File: config.mk
export PLATFORM = ihp-sg13g2
export DESIGN_NAME = conv_window_feeder
export DESIGN_NICKNAME = d
export VERILOG_FILES = /design/src/rtl/conv_window_feeder_pkg.sv /design/src/rtl/conv_window_feeder_line_buffer.sv /design/src/rtl/conv_window_feeder.sv
export SDC_FILE = /design/constraint.sdc
export NUM_CORES = 1
export LEC_CHECK = 0
export ABC_AREA = 1
export BUFFER_PORTS_ARGS = -buffer_cell sg13g2_buf_2
export CORE_UTILIZATION = 58
export DETAILED_ROUTE_END_ITERATION = 10
export GPL_TIMING_DRIVEN = 0
export HOLD_SLACK_MARGIN = 0.08
export PLACE_DENSITY_LB_ADDON = 0.2
export SLEW_MARGIN = 20
export SYNTH_ARGS = -nofsm -noshare
export SYNTH_HDL_FRONTEND = slang
export SYNTH_SLANG_ARGS = --single-unit
File: constraint.sdc
create_clock -name clk -period 1.2 [get_ports clk]
set_input_delay 0.12 -clock clk [delete_from_list [all_inputs] [get_ports clk]]
set_output_delay 0.12 -clock clk [all_outputs]
set_load 0.05 [all_outputs]
File: src/rtl/conv_window_feeder_pkg.sv
// Shared definitions for the CONV window feeder: default pixel width and FSM state encodings.
package conv_window_feeder_pkg;

    localparam int PIXEL_DATA_SIZE = 8;
    localparam int NUM_TAPS        = 9;

    typedef enum logic [1:0] {
        IDLE   = 2'd0,
        LOAD_W = 2'd1,
        STREAM = 2'd2,
        DONE   = 2'd3
    } feeder_state_e;

endpackage

File: src/rtl/conv_window_feeder_line_buffer.sv
// One image row of delay: a DEPTH-deep shift register advanced only on accepted pixels.
module conv_line_buffer #(
    parameter int DATA_W = 8,
    parameter int DEPTH  = 8
) (
    input  logic              clk,
    input  logic              shift_en,
    input  logic [DATA_W-1:0] din,
    output logic [DATA_W-1:0] dout
);

    logic [DEPTH-1:0][DATA_W-1:0] mem_q, mem_d;

    always_comb begin
        mem_d = mem_q;
        if (shift_en) mem_d = {mem_q[DEPTH-2:0], din};
    end

    // Contents are never cleared; frame counters decide when taps are meaningful.
    always_ff @(posedge clk) mem_q <= mem_d;

    assign dout = mem_q[DEPTH-1];

endmodule

File: src/rtl/conv_window_feeder.sv
// Serial weight loader plus 3x3 sliding-window builder for the CONV core.
// Build option: CONV_FEEDER_STRIDE2_EN emits only windows whose top-left origin is on even row/col.
module conv_window_feeder
    import conv_window_feeder_pkg::*;
#(
    parameter int DATA_W = PIXEL_DATA_SIZE,
    parameter int IMG_W  = 8,
    parameter int IMG_H  = 8
) (
    input  logic              clk,
    input  logic              rst,
    input  logic              start,
    input  logic              wt_valid,
    input  logic [DATA_W-1:0] wt_in,
    input  logic              pix_valid,
    input  logic [DATA_W-1:0] pix_in,
    output logic              pix_ready,
    output logic              w_w,
    output logic [DATA_W-1:0] w_out0,
    output logic [DATA_W-1:0] w_out1,
    output logic [DATA_W-1:0] w_out2,
    output logic [DATA_W-1:0] w_out3,
    output logic [DATA_W-1:0] w_out4,
    output logic [DATA_W-1:0] w_out5,
    output logic [DATA_W-1:0] w_out6,
    output logic [DATA_W-1:0] w_out7,
    output logic [DATA_W-1:0] w_out8,
    output logic              if_w,
    output logic [DATA_W-1:0] if_out0,
    output logic [DATA_W-1:0] if_out1,
    output logic [DATA_W-1:0] if_out2,
    output logic [DATA_W-1:0] if_out3,
    output logic [DATA_W-1:0] if_out4,
    output logic [DATA_W-1:0] if_out5,
    output logic [DATA_W-1:0] if_out6,
    output logic [DATA_W-1:0] if_out7,
    output logic [DATA_W-1:0] if_out8,
    output logic              busy,
    output logic              done
);

    localparam int CW = $clog2(IMG_W);
    localparam int RW = $clog2(IMG_H);
    localparam logic [CW-1:0] COL_LAST = CW'(IMG_W - 1);
    localparam logic [RW-1:0] ROW_LAST = RW'(IMG_H - 1);
    localparam logic [CW-1:0] COL_TWO  = CW'(2);
    localparam logic [RW-1:0] ROW_TWO  = RW'(2);

    feeder_state_e state_q, state_d;
    logic [3:0]                      wcnt_q, wcnt_d;
    logic [7:0][DATA_W-1:0]          wshadow_q, wshadow_d;
    logic [NUM_TAPS-1:0][DATA_W-1:0] w_out_q, w_out_d;
    logic                            w_w_q, w_w_d;
    logic [CW-1:0]                   col_q, col_d;
    logic [RW-1:0]                   row_q, row_d;
    logic [2:0][1:0][DATA_W-1:0]     hist_q, hist_d;
    logic [NUM_TAPS-1:0][DATA_W-1:0] if_out_q, if_out_d;
    logic                            if_w_q, if_w_d;
    logic                            done_q, done_d;
    logic                            busy_q, busy_d;

    logic                            pix_acc;
    logic                            win_valid;
    logic                            last_pix;
    logic [1:0][DATA_W-1:0]          lb_in, lb_out;
    logic [2:0][DATA_W-1:0]          tap;
    logic [NUM_TAPS-1:0][DATA_W-1:0] win;

    assign pix_acc = pix_valid && (state_q == STREAM);

    // Cascade: buffer 0 delays by one row (r-1), buffer 1 by two rows (r-2).
    assign lb_in = {lb_out[0], pix_in};

    for (genvar g = 0; g < 2; g++) begin : g_lb
        conv_line_buffer #(.DATA_W(DATA_W), .DEPTH(IMG_W)) u_lb (
            .clk      (clk),
            .shift_en (pix_acc),
            .din      (lb_in[g]),
            .dout     (lb_out[g])
        );
    end

    assign tap = {pix_in, lb_out[0], lb_out[1]};
    assign win = {tap[2], hist_q[2][1], hist_q[2][0],
                  tap[1], hist_q[1][1], hist_q[1][0],
                  tap[0], hist_q[0][1], hist_q[0][0]};

    assign last_pix = (col_q == COL_LAST) && (row_q == ROW_LAST);

`ifdef CONV_FEEDER_STRIDE2_EN
    assign win_valid = (row_q >= ROW_TWO) && (col_q >= COL_TWO) && !row_q[0] && !col_q[0];
`else
    assign win_valid = (row_q >= ROW_TWO) && (col_q >= COL_TWO);
`endif

    always_comb begin
        state_d   = state_q;
        wcnt_d    = wcnt_q;
        wshadow_d = wshadow_q;
        w_out_d   = w_out_q;
        w_w_d     = 1'b0;
        col_d     = col_q;
        row_d     = row_q;
        hist_d    = hist_q;
        if_out_d  = if_out_q;
        if_w_d    = 1'b0;
        done_d    = 1'b0;
        case (state_q)
            IDLE: begin
                if (start && !busy_q) begin
                    state_d = LOAD_W;
                    wcnt_d  = '0;
                    col_d   = '0;
                    row_d   = '0;
                end
            end
            LOAD_W: begin
                if (wt_valid) begin
                    if (wcnt_q == 4'd8) begin
                        w_out_d = {wt_in, wshadow_q};
                        w_w_d   = 1'b1;
                        wcnt_d  = '0;
                        state_d = STREAM;
                    end else begin
                        wshadow_d[wcnt_q[2:0]] = wt_in;
                        wcnt_d = wcnt_q + 4'd1;
                    end
                end
            end
            STREAM: begin
                if (pix_acc) begin
                    hist_d = {tap[2], hist_q[2][1], tap[1], hist_q[1][1], tap[0], hist_q[0][1]};
                    if (col_q == COL_LAST) begin
                        col_d = '0;
                        row_d = (row_q == ROW_LAST) ? '0 : row_q + 1'b1;
                    end else begin
                        col_d = col_q + 1'b1;
                    end
                    if (win_valid) begin
                        if_out_d = win;
                        if_w_d   = 1'b1;
                    end
                    if (last_pix) state_d = DONE;
                end
            end
            DONE: begin
                state_d = IDLE;
                done_d  = 1'b1;
            end
            default: state_d = IDLE;
        endcase
    end

    // busy also covers the done cycle, which lands after the FSM is already back in IDLE.
    assign busy_d = (state_d != IDLE) || (state_q == DONE);

    always_ff @(posedge clk) begin
        if (rst) begin
            state_q   <= IDLE;
            wcnt_q    <= '0;
            wshadow_q <= '0;
            w_out_q   <= '0;
            w_w_q     <= 1'b0;
            col_q     <= '0;
            row_q     <= '0;
            hist_q    <= '0;
            if_out_q  <= '0;
            if_w_q    <= 1'b0;
            done_q    <= 1'b0;
            busy_q    <= 1'b0;
        end else begin
            state_q   <= state_d;
            wcnt_q    <= wcnt_d;
            wshadow_q <= wshadow_d;
            w_out_q   <= w_out_d;
            w_w_q     <= w_w_d;
            col_q     <= col_d;
            row_q     <= row_d;
            hist_q    <= hist_d;
            if_out_q  <= if_out_d;
            if_w_q    <= if_w_d;
            done_q    <= done_d;
            busy_q    <= busy_d;
        end
    end

    assign pix_ready = (state_q == STREAM);
    assign w_w       = w_w_q;
    assign if_w      = if_w_q;
    assign busy      = busy_q;
    assign done      = done_q;

    assign w_out0 = w_out_q[0];
    assign w_out1 = w_out_q[1];
    assign w_out2 = w_out_q[2];
    assign w_out3 = w_out_q[3];
    assign w_out4 = w_out_q[4];
    assign w_out5 = w_out_q[5];
    assign w_out6 = w_out_q[6];
    assign w_out7 = w_out_q[7];
    assign w_out8 = w_out_q[8];

    assign if_out0 = if_out_q[0];
    assign if_out1 = if_out_q[1];
    assign if_out2 = if_out_q[2];
    assign if_out3 = if_out_q[3];
    assign if_out4 = if_out_q[4];
    assign if_out5 = if_out_q[5];
    assign if_out6 = if_out_q[6];
    assign if_out7 = if_out_q[7];
    assign if_out8 = if_out_q[8];

endmodule
# Word level (Yosys, flattened, before mapping)
# Cells that the tools add are included.
# Widths: inputs -> output; s select.
[op_classes]
addsub = 3
n_mul = 0
n_div = 0
order_cmp = 4
n_eq_ne = 10
n_shift = 0
n_mux = 24
n_bitwise = 5
reduce_logical = 20
[op_table]
columns = ["cell", "n"]
rows = [
  ["$bwmux 64", 1],
  ["$demux 8 s3", 1],
  ["$mux 3", 6],
  ["$reduce_and 3->1", 5],
  ["$mux 4", 3],
  ["$pmux 3 s2", 2],
  ["$mux 2", 5],
  ["$mux 8", 1],
  ["$pmux 2 s4", 1],
  ["$pmux 4 s2", 1],
  ["$add 3x1->3 const B", 2],
  ["$eq 3x3->1 const B", 2],
  ["$ge 3x2->1 const B", 2],
  ["$reduce_bool 2->1", 3],
  ["$reduce_or 3->1", 2],
  ["$logic_and 1x1->1", 5],
  ["$not 1->1", 5],
  ["$add 4x1->4 const B", 1],
  ["$eq 2x2->1 const B", 2],
  ["$eq 4x4->1 const B", 1],
  ["$lt 3x4->1 const B", 1],
  ["$ne 2x1->1 const B", 2],
  ["$ne 2x2->1 const B", 2],
  ["$reduce_and 4->1", 1],
  ["other kinds (7)", 9],
]
[word_totals]
ff_bits = 400
latchBits = 0
ram_bits = 0
romBits = 0
inputBits = 21
out_inout_bits = 149
n_memories = 0

# Logic depth before layout (Yosys ltp)
# Gate-level depths: netlist of the first run.
[logic_depth]
ltp_word = 7
ltp_mapped = 11

# Cells and area by module
# From an unflattened synthesis of the first run, not the netlist that was laid out.
[unflattened]
cells_unflattened = 1798
area_unflattened_um2 = 30964.5
[modules_own_cells]
columns = ["module", "n_inst", "cells_each", "area_each_um2"]
rows = [
  ["conv_window_feeder", 1, 1240, 21097.8],
  ["conv_line_buffer", 2, 279, 4933.4],
]

# Least setup slack after synthesis of the first run
# OpenSTA, ideal clock, no wires.
[synth_path]
path_kind = "flip-flop to flip-flop"
from = "register busy_q, in the netlist busy"
to = "register wcnt_q[1]"
setup_time_ns = 0.118
t_arrival_ns = 0.975
required_time_ns = 1.082
path_slack_ns = 0.107
path_stages_with_launch = 10
path_buffers = 1
cell_sequence = "dfrbpq_1 -> nor2_1 -> nand2_1 -> nand2_1 -> nor2_2 -> nand3_1 -> buf_8 -> nand2_2 -> nand2_2 -> nor2b_2"
[synth_via]
elab_chain_cells = 4
[synth_rtl]
columns = ["element", "line_no", "text"]
rows = [
  ["start, declared", "conv_window_feeder.sv:60", "logic busy_q, busy_d;"],
  ["start signal, assigned", "conv_window_feeder.sv:183", "busy_q <= busy_d;"],
  ["$logic_not 1->1", "conv_window_feeder.sv:110", "if (start && !busy_q) begin"],
  ["$logic_and 1x1->1", "conv_window_feeder.sv:110", ""],
  ["$ne 2x2->1 (no source line)", "--", ""],
  ["$reduce_and 3->1 (no source line)", "--", ""],
  ["end signal, assigned", "conv_window_feeder.sv:173", "wcnt_q <= wcnt_d;"],
  ["end, declared", "conv_window_feeder.sv:50", "logic [3:0] wcnt_q, wcnt_d;"],
]
# No other way between the ends.
# A chain may end at the register's enable or synchronous reset.

# Worst setup path after layout of the first run
[layout_path]
from = "register wcnt_q[1]"
to = "register wcnt_q[0]"
[layout_via]
elab_chain_cells = 4
[layout_rtl]
columns = ["element", "line_no", "text"]
rows = [
  ["$eq 4x4->1", "conv_window_feeder.sv:119", "if (wcnt_q == 4'd8) begin"],
  ["$mux 4", "conv_window_feeder.sv:119", ""],
  ["$mux 4", "conv_window_feeder.sv:118", "if (wt_valid) begin"],
  ["$pmux 4 s2", "conv_window_feeder.sv:108", "case (state_q)"],
]
# No other way between the ends. The select of a mux whose other input is x is not followed.

==> impl_metrics.json, run 1 <==
{
  "design.core.area_mm2": 0.0503,
  "final.setup.tns_ns": -4.08,
  "cts_made_buffers": 59,
  "die_w_um": 261,
  "place.gp.congestion": 0.492,
  "regArea_mm2": 0.0196,
  "multi_input_area_mm2": 0.00784,
  "fin_crit_sh_pct": 110,
  "cts_sinks": 400,
  "overflow": 0,
  "track_usage_pct": 13.1,
  "drv_fanout": 0,
  "remaining_drc_errors": 0,
  "synth_area_mm2": 0.0297,
  "ctsRootBufferMaster": "buf_8",
  "clk_latency_ns": 0.34,
  "rsz0062_at_grt": "true",
  "hp-class": "in -> reg",
  "vias": 14392,
  "grt_pass1_vias": 13674,
  "yosysTopAreaCell": "dfrbpq_1",
  "final_common_cell": "tiehi",
  "avgSynthCellArea_um2": 19.0,
  "power.density_mw_per_mm2": 766,
  "clock_path_buffers": 3,
  "slew_viol_final": 0,
  "final_cell_mix": "tiehi, dfrbpq_1, o21ai_1",
  "fin_ws_ns": -0.117,
  "clk_pin_slew_ns": 0.03,
  "r2r_cells": 10,
  "hold_depth": 3,
  "drtAntennaViolNets": 0,
  "synthCells": 1564,
  "yosysWarnings": 1,
  "finalNetCount": 2378,
  "die-area_mm2": 0.0682,
  "cap_viol_max_count": 0,
  "max-slew-margin-rel_pct": 88.4,
  "first_pass_iters": 5,
  "synth_top_cells_by_area": "dfrbpq_1, o21ai_1, a21oi_1",
  "setup_viol": 99,
  "rr_startpoint": "wcnt_q[1]$_SDFFE_PP0P_",
  "row_count": 59,
  "critPathRequiredTime_ns": 1.40,
  "violations": "negative setup slack",
  "crit_arrival_ns": 1.52,
  "min_period_ns": 1.32,
  "finalHoldViolCount": 0,
  "cts_htree_levels": 3,
  "tightest_slew_ns": 0.291,
  "cp-start-kind": "flip-flop",
  "synth-seq-cells": 400,
  "start_util_pct": 59.0,
  "die_h_um": 261,
  "synth_top_area_share_pct": 66.0,
  "drt-initial-drc-count": 1167,
  "drive_gt1_share_pct": 21.9,
  "fillers": 1687,
  "yosysUniqueCellTypes": 26,
  "status": "complete, but fails checks",
  "num_antenna_cells": 0,
  "startpoint": "wcnt_q[1]$_SDFFE_PP0P_",
  "wire_per_inst_um": 31.8,
  "worstSetupPathType": "reg -> reg",
  "dpl.hpwl_um": 50600,
  "io_buffer_count": 160,
  "grt_pass1_wl_um": 104000,
  "ios": 170,
  "cts_tree": "done",
  "hp-start": "rst",
  "rrSetupSlack_ns": -0.12,
  "tap_cells": 0,
  "cp-end-kind": "flip-flop",
  "area_growth_pct": 37.0,
  "grt_max_degree": 9,
  "via_per_inst": 6.10,
  "antenna_found_initial": 0,
  "wirelength_um": 75200,
  "ir_drop_v": 0.0115,
  "power.leakage_nw": 992,
  "fin_cells": 2361,
  "timing.fmax_mhz": 759,
  "dp_cells": 2224,
  "finClkSkew_ns": 0.00913,
  "yosysSeqAreaShare_pct": 66.0,
  "critPathMaxFanout": 6
}
[what timing repair did]
item | CTS | global route
setup endpoints to repair | 369 | 321
cloned | 0 | 0
hold buffers | 9 | 0
setup buffers | 29 | 40
resized for setup | 250 | 135
hold endpoints to repair | 25 | 0
pin swaps | 25 | 47
[area by class of cell]
cell class                      count  share of cell area, %
Buffer                            115                   4.47
Sequential cell                   400                   48.2
Tie cell                          400                   7.14
Inverter                          217                   3.05
Clock buffer                       65                   6.77
Multi-Input combinational cell    827                   19.3
Timing Repair Buffer              337                   11.1
[state kept, by name, indices dropped and copies added (netlist names), 16 cells and up]
signal           count
g_lb.u_lb.dout      16
g_lb.u_lb.mem_q    112
hist_q              48
wshadow_q           64
[critical path: stages, from the launching register on]
cell      delay (ns)
dfrbpq_1        0.18
buf_8           0.08
nor2_2          0.08
buf_2           0.14
a21oi_2         0.12
nor2_2          0.09
nand3_1         0.16
buf_8           0.13
nand2_2         0.06
nand2_1         0.08
a21oi_1         0.08
[path summary, 6_finish.rpt]
kind	endpoint
setup / recovery	wcnt_q[0]$_SDFFE_PP0P_
setup reg to reg	wcnt_q[0]$_SDFFE_PP0P_
hold / removal	wcnt_q[3]$_SDFFE_PP0P_
hold reg to reg	w_out6[5]$_SDFFE_PP0P_
[report_power, final]
group | switching [mW] | internal, mW
logic | 0.766 | 0.366
clock network | 3.94 | 7.28
registers | 0.192 | 18.6
total | 4.90 | 26.3
[layer usage]
| metal | share of wire (%) | wire, µm | up-vias | GRT usage, % |
|---|---|---|---|---|
| Metal1 | - | - | 6697 | - |
| Metal2 | 51 | 38400 | 6806 | 33.8 |
| Metal3 | 39 | 29500 | 875 | 19.0 |
| Metal4 | 9.5 | 7150 | 14 | 1.22 |
| Metal5 | 0.063 | 47 | - | 0 |
[through the flow]
stage / hold slack (ns) / worst slack, ns / cell area [µm²] / utilization, % / power, mW
CTS: 0.0814 / -0.0310 / 39500 / 78.5 / 30.9
finish: 0.116 / -0.117 / 40700 / 80.8 / 31.2
global placement: 0.274 / -0.102 / 34000 / 67.6 / 19.8
global route: 0.0972 / -0.185 / 40700 / 80.8 / 31.7
floorplan: 0.230 / 0.107 / 32600 / - / 19.5
detailed placement: 0.279 / -0.701 / 34800 / 69.1 / 19.9
[kinds of logic (layout without fill, tap and decap cells)]
logic type             Yosys count  after routing  synth area share [%]
other                            1            400                0.0244
AO/OA/AOI/OAI                  602            602                  18.5
buffers and inverters          336            734                  8.49
flip-flops                     400            400                  66.0
multiplexers                    25             25                  1.53
XOR/XNOR                         1              1                0.0489
AND/OR/NAND/NOR                199            199                  5.40
[cell usage after synthesis]
cell type	instances
inv_1	212
buf_1	34
a21oi_2	6
and2_2	1
mux2_1	25
nor3_1	2
nor2_1	56
inv_2	1
a22oi_1	1
nand3_1	31
buf_4	20
o21ai_1	299
dfrbpq_1	400
nand2_2	11
nand2_1	85
nor2b_1	2
a21oi_1	296
nor2b_2	2
xnor2_1	1
inv_4	4
nor2_2	7
buf_2	52
tiehi	1
buf_8	13
nor3_2	1
or3_1	1
Power figures use the tool's default switching activity.
==> inputs of run 2 (changes only) <==
Settings changed: PLACE_DENSITY_LB_ADDON 0.2 to 0.15.
==> run 2 against run 1 <==
Net effect: the run still ends with negative setup slack unresolved; sequential power about the same; global-route usage is 0.31 points lower; largest cell class unchanged; clock power about the same.
==> impl_metrics.json, run 2 (synthesis results as in run 1) <==
{
  "hp-start": "rst",
  "cts_sinks": 400,
  "hp-class": "in -> reg",
  "tap_cells": 0,
  "drv_fanout": 0,
  "cp-start-kind": "flip-flop",
  "path_cells": "nand2_1, inv_1, nand3_1, buf_8, buf_16, buf_16, o21ai_1, a21oi_1",
  "ir_drop_v": 0.00916,
  "p_int_mw": 26.3,
  "ios": 170,
  "start_util_pct": 59.0,
  "ctsRootBufferMaster": "buf_8",
  "first_pass_iters": 5,
  "max_stage_delay_ns": 0.22,
  "drive_gt1_share_pct": 23.3,
  "overflow": 0,
  "timing.fmax_mhz": 739,
  "hold_depth": 3,
  "die_h_um": 261,
  "setup_viol": 130,
  "row_count": 59,
  "r2r_cells": 8,
  "tightest_slew_ns": 0.320,
  "rsz0062_at_grt": "true",
  "path_common_cell": "buf_16",
  "die_w_um": 261,
  "top_regs": "g_lb.u_lb.mem_q: 112 flops, wshadow_q: 64 flops, hist_q: 48 flops",
  "cts_tree": "done",
  "pwr-share-seq_pct": 60.1,
  "num_antenna_cells": 0,
  "cap_viol_max_count": 0,
  "slew_viol_final": 0,
  "min_period_ns": 1.35,
  "rr_startpoint": "wcnt_q[0]$_SDFFE_PP0P_",
  "final_cell_mix": "tiehi, dfrbpq_1, o21ai_1",
  "wire_per_inst_um": 34.3,
  "vias": 14924,
  "p_comb_share_pct": 3.8,
  "cts_htree_levels": 3,
  "largest_register_ffs": 112,
  "crit_family": "buffers and inverters",
  "track_usage_pct": 12.8,
  "clk_pin_slew_ns": 0.03,
  "wirelength_um": 81400,
  "critPathRequiredTime_ns": 1.41,
  "grt_max_degree": 9,
  "design.core.area_mm2": 0.0503,
  "max-slew-margin-rel_pct": 87.2,
  "place.gp.congestion": 0.485,
  "finClkSkew_ns": 0.0134,
  "power.leakage_nw": 973,
  "switching_share_pct": 16.1,
  "die-area_mm2": 0.0682,
  "clock_power_share_pct": 36.2,
  "cp-end-kind": "flip-flop",
  "clock_path_buffers": 3,
  "violations": "negative setup slack",
  "power.density_mw_per_mm2": 748,
  "grt_pass1_vias": 13605,
  "fin_crit_sh_pct": 113,
  "final_common_cell": "tiehi",
  "dpl_worst_slack_ns": -0.714,
  "slowest_stage": "dfrbpq_1",
  "holdPathEnd": "wcnt_q[3]$_SDFFE_PP0P_",
  "rrSetupSlack_ns": -0.15,
  "fin_ws_ns": -0.154,
  "r2r_end": "wshadow_q[30]$_SDFFE_PP0P_",
  "finalNetCount": 2391,
  "critPathMaxFanout": 8,
  "grt_pass1_wl_um": 102000,
  "via_per_inst": 6.29,
  "status": "complete, but fails checks",
  "antenna_found_initial": 0,
  "cts_made_buffers": 59,
  "remaining_drc_errors": 0,
  "switching_power_mw": 5.05,
  "dpl.hpwl_um": 50100,
  "finalHoldViolCount": 0,
  "cp_num_buf_inv": 4,
  "io_buffer_count": 160,
  "drtAntennaViolNets": 0,
  "crit_arrival_ns": 1.57,
  "clk_latency_ns": 0.34,
  "drt-initial-drc-count": 1361,
  "worstSetupPathType": "reg -> reg",
  "area_growth_pct": 41.1,
  "p_total_mw": 31.3,
  "top_register": "g_lb.u_lb.mem_q"
}
-- run 2: what timing repair did --
| item | in CTS | in global routing |
|---|---|---|
| endpoints found under the hold margin | 25 | 0 |
| resized for setup | 230 | 229 |
| pin swaps | 21 | 66 |
| cloned | 0 | 0 |
| setup endpoints to repair | 373 | 348 |
| hold buffers | 9 | 0 |
| setup buffers | 42 | 39 |
-- run 2: final cells by class --
type | instances | area [µm²]
tie cells | 400 | 2900
multi-input cells | 827 | 7930
fillers | 1483 | 8430
flip-flops and latches | 400 | 19600
inverters | 217 | 1260
repair buffers | 351 | 5410
clock buffers | 65 | 2750
plain buffers | 114 | 2020
-- run 2: per-stage QoR --
step | util (%) | TNS, ns | cell area (µm²) | hold WS [ns] | std cells
final | 83.2 | -6.96 | 41900 | 0.136 | 2374
after global routing | 83.2 | -18.73 | 41900 | 0.110 | 2374
after CTS | 78.3 | -0.440 | 39400 | 0.0949 | 2339
after detailed placement | 69.1 | -136.73 | 34800 | 0.278 | 2224
after global placement | 67.6 | -2.24 | 34000 | 0.274 | 2123
after floorplan | - | 0 | 32600 | 0.230 | 1963
-- run 2: worst max path at each step --
stage	depth (start not counted)	startpoint	slack [ns]	to
2_1_floorplan	9	busy$_SDFF_PP0_	0.11	wcnt_q[1]$_SDFFE_PP0P_
3_3_place_gp	7	rst	-0.09	wcnt_q[1]$_SDFFE_PP0P_
3_5_place_dp	10	rst	-0.71	w_out8[3]$_SDFFE_PP0P_
4_1_cts	11	wcnt_q[1]$_SDFFE_PP0P_	-0.06	wshadow_q[30]$_SDFFE_PP0P_
5_1_grt	12	wcnt_q[2]$_SDFFE_PP0P_	-0.21	w_out4[1]$_SDFFE_PP0P_
6_report	8	wcnt_q[0]$_SDFFE_PP0P_	-0.15	wshadow_q[30]$_SDFFE_PP0P_
-- run 2: power by group through the flow --
stage	sequential (mW)	combinational [mW]	clock [mW]
2_1_floorplan	18.9	0.665	0
3_3_place_gp	18.9	0.862	0
3_5_place_dp	18.9	0.933	0
4_1_cts	18.8	1.01	11.1
5_1_grt	18.9	1.30	11.7
6_report	18.8	1.19	11.3
-- run 2: metal layers --
metal | vias to the layer above | GRT usage, % | routed length (µm)
Metal1 | 6727 | - | -
Metal2 | 7162 | 33.0 | 41400
Metal3 | 1027 | 18.8 | 31300
Metal4 | 8 | 0.872 | 8710
Metal5 | - | 0 | 50
-- run 2: worst register-to-register path, delay by kind of cell (launching register included) --
kind / cells / stage delay [ns]
flops: 1 / 0.22
buf+inv: 4 / 0.46
simple gates: 2 / 0.36
compound gates: 2 / 0.18
